==> config.mk <==
export PLATFORM = asap7
export DESIGN_NAME = usb_rx_bit_decoder
export DESIGN_NICKNAME = d
export VERILOG_FILES = /design/src/rtl/usb_rx_bit_decoder.sv
export SDC_FILE = /design/constraint.sdc
export NUM_CORES = 1
export LEC_CHECK = 0
export ABC_AREA = 1
export BUFFER_PORTS_ARGS = -buffer_cell BUFx2_ASAP7_75t_R
export CORE_MARGIN = 0.5
export CORE_UTILIZATION = 54
export CORNER = BC
export CTS_CLUSTER_SIZE = 40
export DETAILED_ROUTE_END_ITERATION = 16
export PLACE_DENSITY = 0.87
export RECOVER_POWER = 50
export REMOVE_ABC_BUFFERS = 1
export SLEW_MARGIN = 25
export SYNTH_ARGS = -nofsm -noshare
export SYNTH_HDL_FRONTEND = slang
export SYNTH_SLANG_ARGS = --single-unit
export TNS_END_PERCENT = 1
==> constraint.sdc <==
# times in ps, capacitances in fF
create_clock -name clk -period 214 [get_ports clk]
set_clock_uncertainty 15 [all_clocks]
set_input_delay 21.4 -clock clk [delete_from_list [all_inputs] [get_ports clk]]
set_output_delay 21.4 -clock clk [all_outputs]
set_load 0.5 [all_outputs]
==> src/rtl/usb_rx_bit_decoder.sv <==
// -----------------------------------------------------------------------------
// usb_rx_bit_decoder
//
// Receive front end for USB full speed. It synchronises D+/D-, recovers bit
// timing from line transitions, NRZI-decodes and unstuffs the bit stream, and
// reports end-of-packet and bit-stuffing errors. The downstream usb_rx block
// builds bytes and packets from the one-cycle strobes produced here.
//
// Parameters
//   CLKS_PER_BIT  clk cycles per USB bit time (8 = 96 MHz / 12 Mbps).
//                 Must be even and >= 4.
//
// Ports
//   clk           in   system clock
//   n_rst         in   asynchronous active-low reset
//   dp            in   USB D+ line (asynchronous to clk)
//   dm            in   USB D- line (asynchronous to clk)
//   rx_bit        out  decoded, unstuffed data bit; valid only with rx_bit_valid
//   rx_bit_valid  out  1-cycle strobe: rx_bit holds a new data bit
//   rx_eop        out  1-cycle strobe: end of packet (SE0, SE0, J) detected
//   rx_stuff_err  out  1-cycle strobe: seventh consecutive 1, or a broken EOP
//   rx_active     out  level: packet in progress (first K after idle until EOP)
//
// Configuration macro
//   USB_RX_INPUT_SYNC_EN  defined:   dp/dm each pass a 2-flop synchroniser,
//                                    adding 2 cycles of latency.
//                         undefined: dp/dm feed the line-state logic directly,
//                                    for benches that drive synchronous stimulus.
// -----------------------------------------------------------------------------
module usb_rx_bit_decoder #(
    parameter int CLKS_PER_BIT = 8
) (
    input  logic clk,
    input  logic n_rst,
    input  logic dp,
    input  logic dm,
    output logic rx_bit,
    output logic rx_bit_valid,
    output logic rx_eop,
    output logic rx_stuff_err,
    output logic rx_active
);

    // -------------------------------------------------------------------------
    // Constants
    // -------------------------------------------------------------------------
    localparam int CNT_W = (CLKS_PER_BIT > 1) ? $clog2(CLKS_PER_BIT) : 1;

    localparam logic [CNT_W-1:0] CNT_MAX   = CNT_W'(CLKS_PER_BIT - 1);
    localparam logic [CNT_W-1:0] SAMPLE_AT = CNT_W'(CLKS_PER_BIT / 2);

    // Line states, encoded as {dp, dm}. SE1 is folded into J by the decoder.
    localparam logic [1:0] LS_SE0 = 2'b00;
    localparam logic [1:0] LS_K   = 2'b01;
    localparam logic [1:0] LS_J   = 2'b10;

    // Receive FSM states.
    localparam logic [2:0] ST_IDLE  = 3'd0;
    localparam logic [2:0] ST_RECV  = 3'd1;
    localparam logic [2:0] ST_SE0_1 = 3'd2;
    localparam logic [2:0] ST_SE0_2 = 3'd3;
    localparam logic [2:0] ST_DROP  = 3'd4;

    // Six consecutive 1s force a stuffed 0 on the wire.
    localparam logic [2:0] ONES_MAX = 3'd6;

    // -------------------------------------------------------------------------
    // Input synchronisation
    // -------------------------------------------------------------------------
    logic dp_s;
    logic dm_s;

`ifdef USB_RX_INPUT_SYNC_EN
    logic [1:0] dp_sync_q;
    logic [1:0] dm_sync_q;

    // The synchronisers reset to an idle J so that releasing reset on an idle
    // bus does not look like a line transition.
    always_ff @(posedge clk or negedge n_rst) begin
        if (!n_rst) begin
            dp_sync_q <= 2'b11;
            dm_sync_q <= 2'b00;
        end else begin
            dp_sync_q <= {dp_sync_q[0], dp};
            dm_sync_q <= {dm_sync_q[0], dm};
        end
    end

    assign dp_s = dp_sync_q[1];
    assign dm_s = dm_sync_q[1];
`else
    assign dp_s = dp;
    assign dm_s = dm;
`endif

    // -------------------------------------------------------------------------
    // State registers
    // -------------------------------------------------------------------------
    logic [1:0]       line_q,       line_d;        // line state seen last cycle
    logic [CNT_W-1:0] cnt_q,        cnt_d;         // bit timer
    logic [2:0]       state_q,      state_d;
    logic [1:0]       prev_level_q, prev_level_d;  // NRZI reference level (J/K)
    logic [2:0]       ones_q,       ones_d;        // consecutive decoded 1s
    logic             rx_bit_q,     rx_bit_d;
    logic             bit_valid_q,  bit_valid_d;
    logic             eop_q,        eop_d;
    logic             stuff_err_q,  stuff_err_d;
    logic             active_q,     active_d;

    // -------------------------------------------------------------------------
    // Line-state decode and bit timing
    // -------------------------------------------------------------------------
    logic [1:0] line_now;
    logic       transition;
    logic       sample_stb;
    logic       decoded_bit;
    logic       sample_se0;

    always_comb begin
        unique case ({dp_s, dm_s})
            2'b00:   line_now = LS_SE0;
            2'b01:   line_now = LS_K;
            default: line_now = LS_J;   // 2'b10 is J; SE1 (2'b11) is treated as J
        endcase
    end

    assign transition = (line_now != line_q);

    // A transition realigns the timer, so it must never also sample: the
    // sample point is always half a bit time after the most recent edge.
    assign sample_stb  = !transition && (cnt_q == SAMPLE_AT);
    assign sample_se0  = (line_now == LS_SE0);

    // NRZI: no change of level is a 1, a change of level is a 0.
    assign decoded_bit = (line_now == prev_level_q);

    always_comb begin
        cnt_d = (cnt_q == CNT_MAX) ? '0 : cnt_q + 1'b1;
        if (transition) begin
            cnt_d = '0;
        end
    end

    assign line_d = line_now;

    // -------------------------------------------------------------------------
    // Receive FSM, NRZI decode and bit unstuffing
    // -------------------------------------------------------------------------
    // NOTE: every signal driven here gets a default before the case statement,
    // so no path can leave a value unassigned and infer a latch.
    always_comb begin
        state_d      = state_q;
        prev_level_d = prev_level_q;
        ones_d       = ones_q;
        rx_bit_d     = 1'b0;
        bit_valid_d  = 1'b0;
        eop_d        = 1'b0;
        stuff_err_d  = 1'b0;
        active_d     = active_q;

        unique case (state_q)
            ST_IDLE: begin
                // Start of packet is the first J->K edge on an idle bus. SE0
                // on an idle bus (bus reset) is deliberately ignored.
                if (transition && (line_q == LS_J) && (line_now == LS_K)) begin
                    active_d     = 1'b1;
                    prev_level_d = LS_J;
                    ones_d       = '0;
                    state_d      = ST_RECV;
                end
            end

            ST_RECV: begin
                if (sample_stb) begin
                    if (sample_se0) begin
                        state_d = ST_SE0_1;
                    end else begin
                        prev_level_d = line_now;
                        if (decoded_bit) begin
                            if (ones_q == ONES_MAX) begin
                                // A seventh 1 can only be a corrupted packet.
                                stuff_err_d = 1'b1;
                                state_d     = ST_DROP;
                            end else begin
                                rx_bit_d    = 1'b1;
                                bit_valid_d = 1'b1;
                                ones_d      = ones_q + 3'd1;
                            end
                        end else begin
                            // A 0 after six 1s is the transmitter's stuffed
                            // bit and carries no data.
                            if (ones_q != ONES_MAX) begin
                                rx_bit_d    = 1'b0;
                                bit_valid_d = 1'b1;
                            end
                            ones_d = '0;
                        end
                    end
                end
            end

            ST_SE0_1: begin
                if (sample_stb) begin
                    if (sample_se0) begin
                        state_d = ST_SE0_2;
                    end else begin
                        // A single SE0 bit is not a legal EOP.
                        stuff_err_d = 1'b1;
                        state_d     = ST_DROP;
                    end
                end
            end

            ST_SE0_2: begin
                if (sample_stb) begin
                    if (line_now == LS_J) begin
                        eop_d    = 1'b1;
                        active_d = 1'b0;
                        state_d  = ST_IDLE;
                    end else if (line_now == LS_K) begin
                        stuff_err_d = 1'b1;
                        state_d     = ST_DROP;
                    end
                    // A longer SE0 stays here until the closing J arrives.
                end
            end

            ST_DROP: begin
                // Bits are discarded until the packet closes with an EOP;
                // rx_active stays high so usb_rx sees one bounded packet.
                if (sample_stb && sample_se0) begin
                    state_d = ST_SE0_1;
                end
            end

            default: begin
                state_d  = ST_IDLE;
                active_d = 1'b0;
            end
        endcase
    end

    // -------------------------------------------------------------------------
    // Registers
    // -------------------------------------------------------------------------
    // NOTE: state is updated with non-blocking assignments so that every
    // register samples the pre-edge values, independent of statement order.
    always_ff @(posedge clk or negedge n_rst) begin
        if (!n_rst) begin
            line_q       <= LS_J;
            cnt_q        <= '0;
            state_q      <= ST_IDLE;
            prev_level_q <= LS_J;
            ones_q       <= '0;
            rx_bit_q     <= 1'b0;
            bit_valid_q  <= 1'b0;
            eop_q        <= 1'b0;
            stuff_err_q  <= 1'b0;
            active_q     <= 1'b0;
        end else begin
            line_q       <= line_d;
            cnt_q        <= cnt_d;
            state_q      <= state_d;
            prev_level_q <= prev_level_d;
            ones_q       <= ones_d;
            rx_bit_q     <= rx_bit_d;
            bit_valid_q  <= bit_valid_d;
            eop_q        <= eop_d;
            stuff_err_q  <= stuff_err_d;
            active_q     <= active_d;
        end
    end

    // -------------------------------------------------------------------------
    // Outputs
    // -------------------------------------------------------------------------
    assign rx_bit       = rx_bit_q;
    assign rx_bit_valid = bit_valid_q;
    assign rx_eop       = eop_q;
    assign rx_stuff_err = stuff_err_q;
    assign rx_active    = active_q;

endmodule

---- Yosys cells after proc, flatten, opt, wreduce, memory -nomap -nowiden ----
Index checks and enable logic that the tools add are counted.
Widths: inputs -> output; s select.
operators by class
  $add $sub $neg .......................... 2
  equality and inequality tests ........... 25
  multiplexer cells ....................... 52
  bitwise operators ....................... 1
  reduce and logical (&&, ||, !) cells .... 14
operators with widths
  cell                 count
  $mux 3               18
  $mux 1               25
  $ne 3x3->1 const B   5
  $pmux 3 s5           1
  $ne 2x2->1 const B   7
  $eq 3x3->1 const B   4
  $pmux 2 s2           2
  $reduce_and 4->1     2
  $reduce_and 8->1     1
  $add 3x1->3 const B  2
  $eq 3x2->1 const B   2
  $mux 2               3
  $pmux 1 s3           2
  $pmux 3 s2           1
  $reduce_and 5->1     1
  $eq 2x1->1 const B   2
  $eq 2x2->1 const B   2
  $logic_and 1x1->1    4
  $logic_not 2->1      2
  $eq 3x1->1 const B   1
  $logic_not 3->1      1
  $reduce_or 3->1      1
  $eq 2x2->1           1
  $ne 2x2->1           1
  3 further kinds      3
word-level totals
  flip-flop bits (word level) ............. 18
  input port bits ......................... 4
  word-level logic and storage cells ...... 104

---- Depth between registers and ports, before layout ----
Gate-level depths: netlist of run 1.
  word-level depth ........................ 8
  gate-level depth with buffers ........... 9

---- Worst setup path before layout of run 1 ----
Ideal clock, no wire load.
  path kind ............................... flip-flop to flip-flop
  start ................................... register state_q[0]
  end ..................................... register prev_level_q[0]
  arrival ................................. 180.6 ps
  path slack .............................. 3.8 ps
  stages on the path, launching flop included .. 8
  period minus slack after synthesis ...... 210.2 ps
  path through ............................ DFFASRHQNx1 INVx2 NAND3x1 NOR2x1 AO21x1 NAND2x2 AO21x1 AND2x2
between the ends
  cells in the longest elaborated chain, start to end .. 3
  elaborated cells on any way between the ends .. 8
RTL lines
  element                                                           line  RTL
  start: declaration                                                101   logic [2:0] state_q, state_d;
  start signal: assignment                                          263   state_q <= state_d;
  $eq 3x1->1 / $logic_not 3->1 (equally long branches)              161   unique case (state_q)
  $ne 2x2->1 (no line) / $reduce_bool 2->1 (equally long branches)  --
  $reduce_and 4->1 (no line)                                        --
  end signal: assignment                                            264   prev_level_q <= prev_level_d;
  end: declaration                                                  102   logic [1:0] prev_level_q, prev_level_d;
Parallel ways exist; a longest one is shown, timed or not.
A chain may end at the register's enable or synchronous reset.

---- Worst setup path in the final report of run 1 ----
  start ................................... register state_q[1]
  end ..................................... register state_q[0]
between the ends
  cells in the longest elaborated chain, start to end .. 3
  elaborated cells on any way between the ends .. 15
RTL lines
  element                                                    line
  $eq 3x2->1, or another cell as far along                   161
  $ne 3x3->1 (no line) / $ne 2x2->1 (equally long branches)  --
  $reduce_and 8->1 (no line)                                 --
Parallel ways exist; a longest one is shown, timed or not.

==> flow_summary.json, run 1 <==
{
  "status": "completed",
  "slew_viol_final": 0,
  "die-height_um": 6.786,
  "ir_drop_mv": 17.49,
  "grt_pass1_wl_um": 490,
  "yosys_warnings": 1,
  "wl_m2_um": 107,
  "instances_no_fill": 218,
  "worst_slack_ps": 3.694,
  "num_antenna_cells": 0,
  "cpMostUsedCell": "OAI21x1",
  "end_kind": "flop",
  "switching_share_pct": 48.82,
  "endpoint": "state_q[0]",
  "min_path_type": "input pin to flop",
  "reg2reg_slack_ps": 4,
  "grt_overflow": 0,
  "final_area_um2": 22.12,
  "tightest_slew_ps": 58.91,
  "reg2reg_depth": 8,
  "clk_latency_ps": 33,
  "area_growth_pct": 22.34,
  "io_buffer_count": 8,
  "maxSlewHeadroom_pct": 81.59,
  "dr.first_iter.drc_count": 21,
  "drc": 0,
  "ios": 9,
  "cp.required_ps": 221,
  "comb_power_share_pct": 65.1,
  "ys_seq_area_share_pct": 37.74,
  "dp_hpwl_um": 235.7,
  "start_util_pct": 55.70,
  "power_switching_uw": 366.7,
  "vias": 1223,
  "max_freq_mhz": 4755,
  "coreArea_um2": 32.46,
  "dieArea_um2": 46.05,
  "place_congestion": 0.4942,
  "grt_usage_pct": 8.771,
  "cp_slowest_cell": "DFFASRHQNx1",
  "p_int_uw": 384.4,
  "cts_root_buffer": "BUFx2",
  "crit_path_max_incr_delay_ps": 56,
  "setup_tns_ps": 0,
  "finalCritPeriodShare_pct": 98.27,
  "die_x_um": 6.786,
  "seqCellArea_um2": 6.823,
  "r2r_end": "state_q[0]",
  "placed_cells": 207,
  "synth_common_cells": "INVx1, DFFASRHQNx1, NOR2x1",
  "path_cells": "INVx1 -> AND3x1 -> NAND2x1 -> OAI21x1 -> NOR2x1 -> NAND3x2 -> OAI21x1 -> NAND2x2",
  "drive_gt1_share_pct": 30.11,
  "yosysTopAreaCellShare_pct": 37.74,
  "synth_most_common_cell": "INVx1",
  "synthArstFlopShare_pct": 100.0,
  "critical_path.startpoint": "state_q[1]",
  "maxCapViolCount": 0,
  "pwr-share-clk_pct": 10.6,
  "num_rows": 21,
  "ctsHtreeMaxLevel": 1,
  "cts_made_buffers": 3,
  "routed_wl_um": 289,
  "clock_path_buffers": 2,
  "r2r_start": "state_q[1]",
  "cts_tree": "done",
  "cts.clk_slew.worst_paths_ps": 23,
  "p_leak_nw": 10.79,
  "fillers": 175,
  "placed_cell_area_um2": 21.18,
  "seq_power_share_pct": 24.3,
  "hold_viol_final": 0,
  "synth_top_flop_cell": "DFFASRHQNx1",
  "drtAntennaViolNets": 0,
  "multi_input_area_um2": 9.725,
  "maxUsedRoutingLayer": "M5",
  "synth_area_leaders": "DFFASRHQNx1, NOR2x1, OAI21x1",
  "ys_ff_latch": 18,
  "startpoint_type": "flop",
  "cts_sinks": 18,
  "grt_pass1_vias": 1204,
  "power.density_nw_per_um2": 33960,
  "routedWlPerCell_um": 1.326,
  "report.final.setup_viol": 0,
  "rsz0062_at_grt": "yes",
  "grt_start_max_net_pins": 19,
  "synth_cell_types": 26,
  "synth_area_leader_cell": "DFFASRHQNx1",
  "crit_type": "flop to flop",
  "crit_fanout": 5,
  "vias_per_cell": 5.610,
  "dp_slack_ps": 6.520,
  "wl_m4_um": 17,
  "wl_m3_um": 158,
  "firstDrtPassIters": 2,
  "nNetsFinal": 181,
  "cp.arrival_ps": 218,
  "syn_area_um2": 18.08,
  "synthCells": 133,
  "finalCriticalPeriod_ps": 210.3,
  "syn_avg_cell_area_um2": 0.1359
}
==> flip-flops by register name (all words and copies together), names as in the netlist <==
register and cells:
rx_stuff_err 1, cnt_q 3, rx_eop 1, line_q 2, rx_bit_valid 1, ones_q 3, rx_bit 1, rx_active 1
prev_level_q 2, state_q 3
==> critical path, delay by kind of cell, from the launching register on <==
kind	cells	cell delay [ps]
and+or+nand+nor	5	79
DFF	1	56
buffers and inverters	1	27
AOI/OAI and AO/OA	2	21
==> layer usage <==
| metal | vias up | global-route usage [%] |
|---|---|---|
| M7 | - | 0 |
| M1 | 488 | - |
| M4 | 7 | 1.350 |
| M3 | 49 | 20.13 |
| M2 | 679 | 19.08 |
| M5 | 0 | 1.898 |
| M6 | 0 | 0 |
==> area by class of cell <==
class | count | share of cell area [%]
tap | 42 | 5.537
tie | 18 | 3.560
timing repair buffer | 24 | 8.570
inverter | 26 | 5.735
sequential | 18 | 30.85
clock buffer | 4 | 1.780
multi-input combinational | 86 | 43.97
==> power groups by stage <==
stage | Sequential [mW] | Combinational, mW | Clock, mW
2_1_floorplan | 0.188 | 0.396 | 0
3_3_place_gp | 0.186 | 0.466 | 0
3_5_place_dp | 0.188 | 0.477 | 0
4_1_cts | 0.185 | 0.481 | 0.0805
5_1_grt | 0.185 | 0.509 | 0.0831
6_report | 0.182 | 0.489 | 0.0799
==> through the flow <==
stage / utilization (%) / power [mW] / hold slack (ps)
floorplan: - / 0.5840 / -19.39
global placement: 65.27 / 0.6524 / 14.59
detailed placement: 65.27 / 0.6653 / 14.51
CTS: 67.83 / 0.7464 / 1.636
global route: 68.15 / 0.7765 / 2.124
finish: 68.15 / 0.7512 / 2.369
==> layout by cell type, fill, tap and decap left out, types with 2 or more instances in the layout <==
| cell | Yosys | final |
|---|---|---|
| AND3x1 | 9 | 9 |
| NAND2x1 | 7 | 7 |
| NAND2x2 | 4 | 4 |
| AND2x2 | 5 | 5 |
| AO21x1 | 6 | 6 |
| INVx4 | 2 | 2 |
| AOI21x1 | 6 | 6 |
| NOR2x1 | 16 | 16 |
| INVx1 | 22 | 21 |
| NOR2x2 | 4 | 4 |
| NOR3x1 | 3 | 3 |
| BUFx2 | 0 | 17 |
| XOR2x2 | 3 | 3 |
| BUFx3 | 1 | 10 |
| INVx2 | 2 | 3 |
| TIEHIx1 | 1 | 18 |
| DFFASRHQNx1 | 18 | 18 |
| NAND3x1 | 6 | 6 |
| OAI21x1 | 10 | 10 |
==> logic make-up (layout without fill, tap and decap cells) <==
kind of cell / count (synthesis) / after routing / share of synthesized area (%)
xor+xnor: 3 / 3 / 2.661
other cells: 1 / 18 / 0.2419
flops: 18 / 18 / 37.74
simple gates: 57 / 57 / 35.16
buf+inv: 28 / 54 / 8.226
compound gates: 26 / 26 / 15.97
==> how the worst min path moves through the flow <==
stage / startpoint / end / slack [ps] / cells past startpoint
finish: dm / line_q[0] / 2 / 4
global route: dm / line_q[0] / 2 / 4
CTS: dm / line_q[0] / 2 / 4
detailed placement: n_rst / cnt_q[1] / 15 / 1
global placement: n_rst / cnt_q[0] / 15 / 1
floorplan: n_rst / line_q[1] / -19 / 0
==> timing repair <==
item,in CTS,in global routing
gates resized for setup,0,1
setup buffers,0,1
endpoints found under the hold margin,21,0
hold buffers,6,0
setup endpoints to repair,0,6
Power figures use the tool's default switching activity.
==> run 2, diff against run 1 <==
==> constraint.sdc (replaced) <==
# times in ps, capacitances in fF
create_clock -name clk -period 214 [get_ports clk]
set_clock_uncertainty 15 [all_clocks]
set_input_delay 64.2 -clock clk [delete_from_list [all_inputs] [get_ports clk]]
set_output_delay 64.2 -clock clk [all_outputs]
set_load 0.5 [all_outputs]
==> run 2 against run 1 <==
Critical endpoint unchanged. Final area grew 2.3%. First-iteration DRC count increased by 29%. Maximum frequency is 0.52% higher. Highest routed layer unchanged. Critical path type unchanged. Sequential power about the same. Largest power group unchanged. Sequential share of layout area down 0.70 points.
==> flow_summary.json, run 2 (synthesis results as in run 1) <==
{
  "status": "completed",
  "crit_fanout": 5,
  "cts_resized": 0,
  "r2r_start": "state_q[1]",
  "coreArea_um2": 32.46,
  "hold_slack_ps": 21.38,
  "switching_share_pct": 48.52,
  "grt_usage_pct": 9.470,
  "num_antenna_cells": 0,
  "fillers": 179,
  "grt_start_max_net_pins": 19,
  "startpoint_type": "flop",
  "ios": 9,
  "drc": 0,
  "reg.largest.list": "cnt_q x3, ones_q x3, state_q x3",
  "reg2reg_depth": 8,
  "finalCritPeriodShare_pct": 97.76,
  "pwr-share-clk_pct": 7.4,
  "firstDrtPassIters": 2,
  "p_int_uw": 394.5,
  "maxSlewHeadroom_pct": 81.11,
  "cts_made_buffers": 3,
  "maxCapViolCount": 0,
  "area_growth_pct": 25.16,
  "end_kind": "flop",
  "max_freq_mhz": 4780,
  "cp.required_ps": 221,
  "setup_tns_ps": 0,
  "power_uw": 766.3,
  "clk_latency_ps": 33,
  "report.final.setup_viol": 0,
  "num_rows": 21,
  "cp.arrival_ps": 216,
  "vias_per_cell": 5.561,
  "reg2reg_slack_ps": 5,
  "die-height_um": 6.786,
  "comb_power_share_pct": 68.7,
  "vias": 1240,
  "grt_pass1_vias": 1265,
  "cpMostUsedCell": "NAND3x1",
  "nNetsFinal": 187,
  "cts_root_buffer": "BUFx2",
  "routed_wl_um": 300,
  "crit_path_max_incr_delay_ps": 57,
  "ctsHtreeMaxLevel": 1,
  "start_util_pct": 55.70,
  "power_switching_uw": 371.8,
  "place_congestion": 0.4727,
  "routedWlPerCell_um": 1.345,
  "rsz0062_at_grt": "no",
  "ir_drop_mv": 14.97,
  "instances_no_fill": 223,
  "clock_path_buffers": 2,
  "dr.first_iter.drc_count": 27,
  "cts_sinks": 18,
  "drtAntennaViolNets": 0,
  "cts_tree": "done",
  "grt_pass1_wl_um": 522,
  "power.density_nw_per_um2": 33870,
  "path_cells": "NAND3x1 -> NOR2x1 -> BUFx3 -> AOI21x1 -> NAND3x1 -> NOR2x1 -> NAND3x1 -> NAND2x2",
  "r2r_end": "state_q[0]",
  "hold_viol_final": 0,
  "p_leak_nw": 11.47,
  "min_path_type": "input pin to asynchronous set/reset pin",
  "die_x_um": 6.786,
  "grt_overflow": 0,
  "final_common_cell": "BUFx3",
  "postCtsSetupRepairBufs": 0,
  "slew_viol_final": 0,
  "crit_type": "flop to flop",
  "dp_hpwl_um": 258.8,
  "placed_cells": 220,
  "drive_gt1_share_pct": 32.60,
  "finalCriticalPeriod_ps": 209.2,
  "cts-hold-fix-buffers": 0,
  "critical_path.startpoint": "state_q[1]",
  "io_buffer_count": 8,
  "cp_slowest_cell": "DFFASRHQNx1",
  "cts.clk_slew.worst_paths_ps": 22,
  "dieArea_um2": 46.05,
  "seq_power_share_pct": 23.8,
  "final_util_pct": 69.72,
  "final_cell_mix": "BUFx3, INVx1, DFFASRHQNx1, TIEHIx1, NOR2x1",
  "tightest_slew_ps": 60.46
}
[run 2: changes by cell type in the layout (fill, tap and decap cells not counted)]
cell | before | now
BUFx3 | 10 | 21
INVx1 | 21 | 20
INVx2 | 3 | 4
BUFx8 | 1 | 0
BUFx2 | 17 | 11
BUFx6f | 0 | 1
[run 2: area by class of cell]
type / instances / area [µm²] / share of cell area (%)
Tie cell: 18 / 0.7873 / 3.479
Clock buffer: 3 / 0.2187 / 0.9665
Sequential cell: 18 / 6.823 / 30.15
Tap cell: 42 / 1.225 / 5.412
Multi-Input combinational cell: 86 / 9.725 / 42.98
Timing Repair Buffer: 30 / 2.566 / 11.34
Inverter: 26 / 1.283 / 5.670
[run 2: power groups by stage]
stage / registers, mW / clock network, mW / logic [mW]
after floorplan: 0.188 / 0 / 0.396
after global placement: 0.184 / 0 / 0.513
after detailed placement: 0.186 / 0 / 0.526
after CTS: 0.182 / 0.0574 / 0.527
after global routing: 0.185 / 0.0602 / 0.548
final: 0.183 / 0.0567 / 0.527
[run 2: critical path, delay by kind of cell (launching register included)]
kind | cells | cell delay, ps
and+or+nand+nor | 6 | 95
DFF | 1 | 57
buffers and inverters | 1 | 19
AOI/OAI and AO/OA | 1 | 10
[run 2: worst max-delay path by stage]
stage | endpoint | cells past startpoint | slack (ps)
2_1_floorplan | state_q[1] | 9 | -3
3_3_place_gp | ones_q[1] | 9 | -21
3_5_place_dp | ones_q[1] | 9 | -27
4_1_cts | state_q[2] | 8 | 5
5_1_grt | state_q[0] | 8 | 0.07
6_report | state_q[0] | 8 | 5
[run 2: routing by layer]
metal  share of wire [%]  routed length (µm)  GRT usage, %  up-vias
M4                   5.0                  15         1.061        9
M7                     0                   0             0        -
M3                    58                 174         21.98       42
M5                   2.3                   7         3.097        0
M1                     -                   -             -      499
M6                     0                   0             0        0
M2                    34                 102         19.71      690
[run 2: through the flow]
step                instance area [µm²]  setup slack [ps]
finish                            22.63             4.784
global route                      22.63           0.07080
CTS                               22.60             4.906
detailed placement                22.38            -26.93
global placement                  22.38            -20.96
floorplan                         18.59            -2.760
==> run 3, diff against run 2 <==
--- a/config.mk
+++ b/config.mk
@@ -12,6 +12,7 @@
 export CORNER = BC
 export CTS_CLUSTER_SIZE = 40
 export DETAILED_ROUTE_END_ITERATION = 16
+export GPL_TIMING_DRIVEN = 0
 export PLACE_DENSITY = 0.87
 export RECOVER_POWER = 50
 export REMOVE_ABC_BUFFERS = 1
==> run 3 against run 2 <==
Critical endpoint is now state_q[1]. Power is 1.2% lower. Final area is 4.3% lower. Sequential share of layout area is 1.3 points higher. Largest cell class unchanged. Worst hold slack worse by 0.99 ps.
==> flow_summary.json, run 3 (synthesis results as in run 1) <==
{
  "fillers": 191,
  "cpMostUsedCell": "NOR2x2",
  "grt_overflow": 0,
  "place_congestion": 0.4727,
  "reg2reg_depth": 7,
  "cp.depth": 10,
  "placed_cell_area_um2": 20.40,
  "slew_viol_final": 0,
  "worst_slack_ps": 4.833,
  "final_common_cell": "INVx1",
  "path_cells": "BUFx2 -> INVx4 -> NOR2x2 -> NOR2x2 -> OAI21x1 -> NOR2x2 -> AO21x2 -> INVx4 -> OAI21x1 -> NAND2x2",
  "cts_root_buffer": "BUFx2",
  "clk_latency_ps": 33,
  "p_int_uw": 384.6,
  "finalCriticalPeriod_ps": 209.2,
  "dr.first_iter.drc_count": 22,
  "hold_slack_ps": 20.39,
  "seqCellArea_um2": 6.823,
  "r2r_end": "prev_level_q[0]",
  "start_util_pct": 55.70,
  "grt_pass1_vias": 1132,
  "hold_viol_final": 0,
  "area_growth_pct": 19.84,
  "power_switching_uw": 372.3,
  "finalCritPeriodShare_pct": 97.74,
  "reg.largest.list": "cnt_q x3, ones_q x3, state_q x3",
  "final_area_um2": 21.67,
  "maxCapViolCount": 0,
  "cts_tree": "done",
  "ios": 9,
  "pwr-share-clk_pct": 10.5,
  "cts.clk_slew.worst_paths_ps": 22,
  "grt_start_max_net_pins": 19,
  "final_util_pct": 66.76,
  "dp_hpwl_um": 224.8,
  "num_antenna_cells": 0,
  "ctsHtreeMaxLevel": 1,
  "routedWlPerCell_um": 1.365,
  "crit_path_max_incr_delay_ps": 30,
  "dp_slack_ps": -42.19,
  "power.density_nw_per_um2": 34940,
  "endpoint": "state_q[1]",
  "rsz0062_at_grt": "yes",
  "dieArea_um2": 46.05,
  "grt_pass1_wl_um": 480,
  "multi_input_area_um2": 9.973,
  "cp_top_family": "compound AO/OA/AOI/OAI gates",
  "grt_usage_pct": 8.741,
  "maxSlewHeadroom_pct": 81.49,
  "cp_slowest_cell": "AO21x2",
  "cts_sinks": 18,
  "clock_path_buffers": 2,
  "placed_cells": 198,
  "firstDrtPassIters": 3,
  "p_leak_nw": 10.67,
  "cp.required_ps": 220,
  "min_path_type": "input pin to asynchronous set/reset pin",
  "vias_per_cell": 5.663,
  "r2r_start": "state_q[0]",
  "die-height_um": 6.786,
  "nNetsFinal": 171,
  "coreArea_um2": 32.46,
  "tightest_slew_ps": 59.22,
  "io_buffer_count": 8,
  "instances_no_fill": 208,
  "switching_share_pct": 49.19,
  "cts_made_buffers": 3,
  "crit_fanout": 4,
  "report.final.setup_viol": 0,
  "drive_gt1_share_pct": 28.31,
  "final_cell_mix": "INVx1, DFFASRHQNx1, TIEHIx1, NOR2x1",
  "drc": 0,
  "cp.arrival_ps": 215,
  "comb_power_share_pct": 65.8,
  "routed_wl_um": 284,
  "max_freq_mhz": 4781,
  "reg2reg_slack_ps": 7,
  "drtAntennaViolNets": 0,
  "end_kind": "flop",
  "seq_power_share_pct": 23.7,
  "critical_path.startpoint": "dm",
  "vias": 1178,
  "startpoint_type": "input pin",
  "ir_drop_mv": 15.94,
  "status": "completed",
  "die_x_um": 6.786,
  "crit_type": "input pin to flop",
  "cp_num_buf_inv": 3,
  "num_rows": 21
}
==> run 3: layer usage <==
metal	wire [µm]	track usage [%]
M6	0	0
M7	0	0
M4	12	1.157
M3	166	20.21
M2	98	18.49
M5	6	2.498
==> run 3: area by class of cell <==
class,count,share of cell area (%)
multi-input combinational,86,46.03
sequential,18,31.49
inverter,26,5.922
tap,42,5.653
timing repair buffer,14,5.451
tie,18,3.634
clock buffer,4,1.817
==> run 3: worst min path at each step <==
| stage | cells past startpoint | endpoint | slack, ps |
|---|---|---|---|
| after global placement | 1 | ones_q[2] | 23 |
| after global routing | 1 | line_q[1] | 20 |
| final | 1 | cnt_q[0] | 20 |
| after floorplan | 1 | ones_q[2] | 22 |
| after CTS | 1 | cnt_q[0] | 20 |
| after detailed placement | 1 | ones_q[2] | 25 |
==> run 3: repair_timing <==
item / 4_1_cts / 5_1_grt
pin swaps: 1 / 3
setup buffers: 3 / 3
hold buffers: 0 / 0
setup endpoints to repair: 9 / 7
resized for setup: 2 / 4
==> run 3: per-stage QoR <==
step	TNS [ps]	total power, mW
3_3_place_gp	-325.4	0.6206
6_report	0	0.7569
4_1_cts	-4.375	0.7229
5_1_grt	-0.6893	0.7840
2_1_floorplan	-4.827	0.5840
3_5_place_dp	-338.9	0.6330
==> run 3: power by group through the flow <==
stage	sequential [mW]	clock, mW	combinational, mW
6_report	0.180	0.0794	0.498
5_1_grt	0.182	0.0843	0.517
4_1_cts	0.183	0.0811	0.459
3_5_place_dp	0.193	0	0.440
3_3_place_gp	0.191	0	0.430
2_1_floorplan	0.188	0	0.396
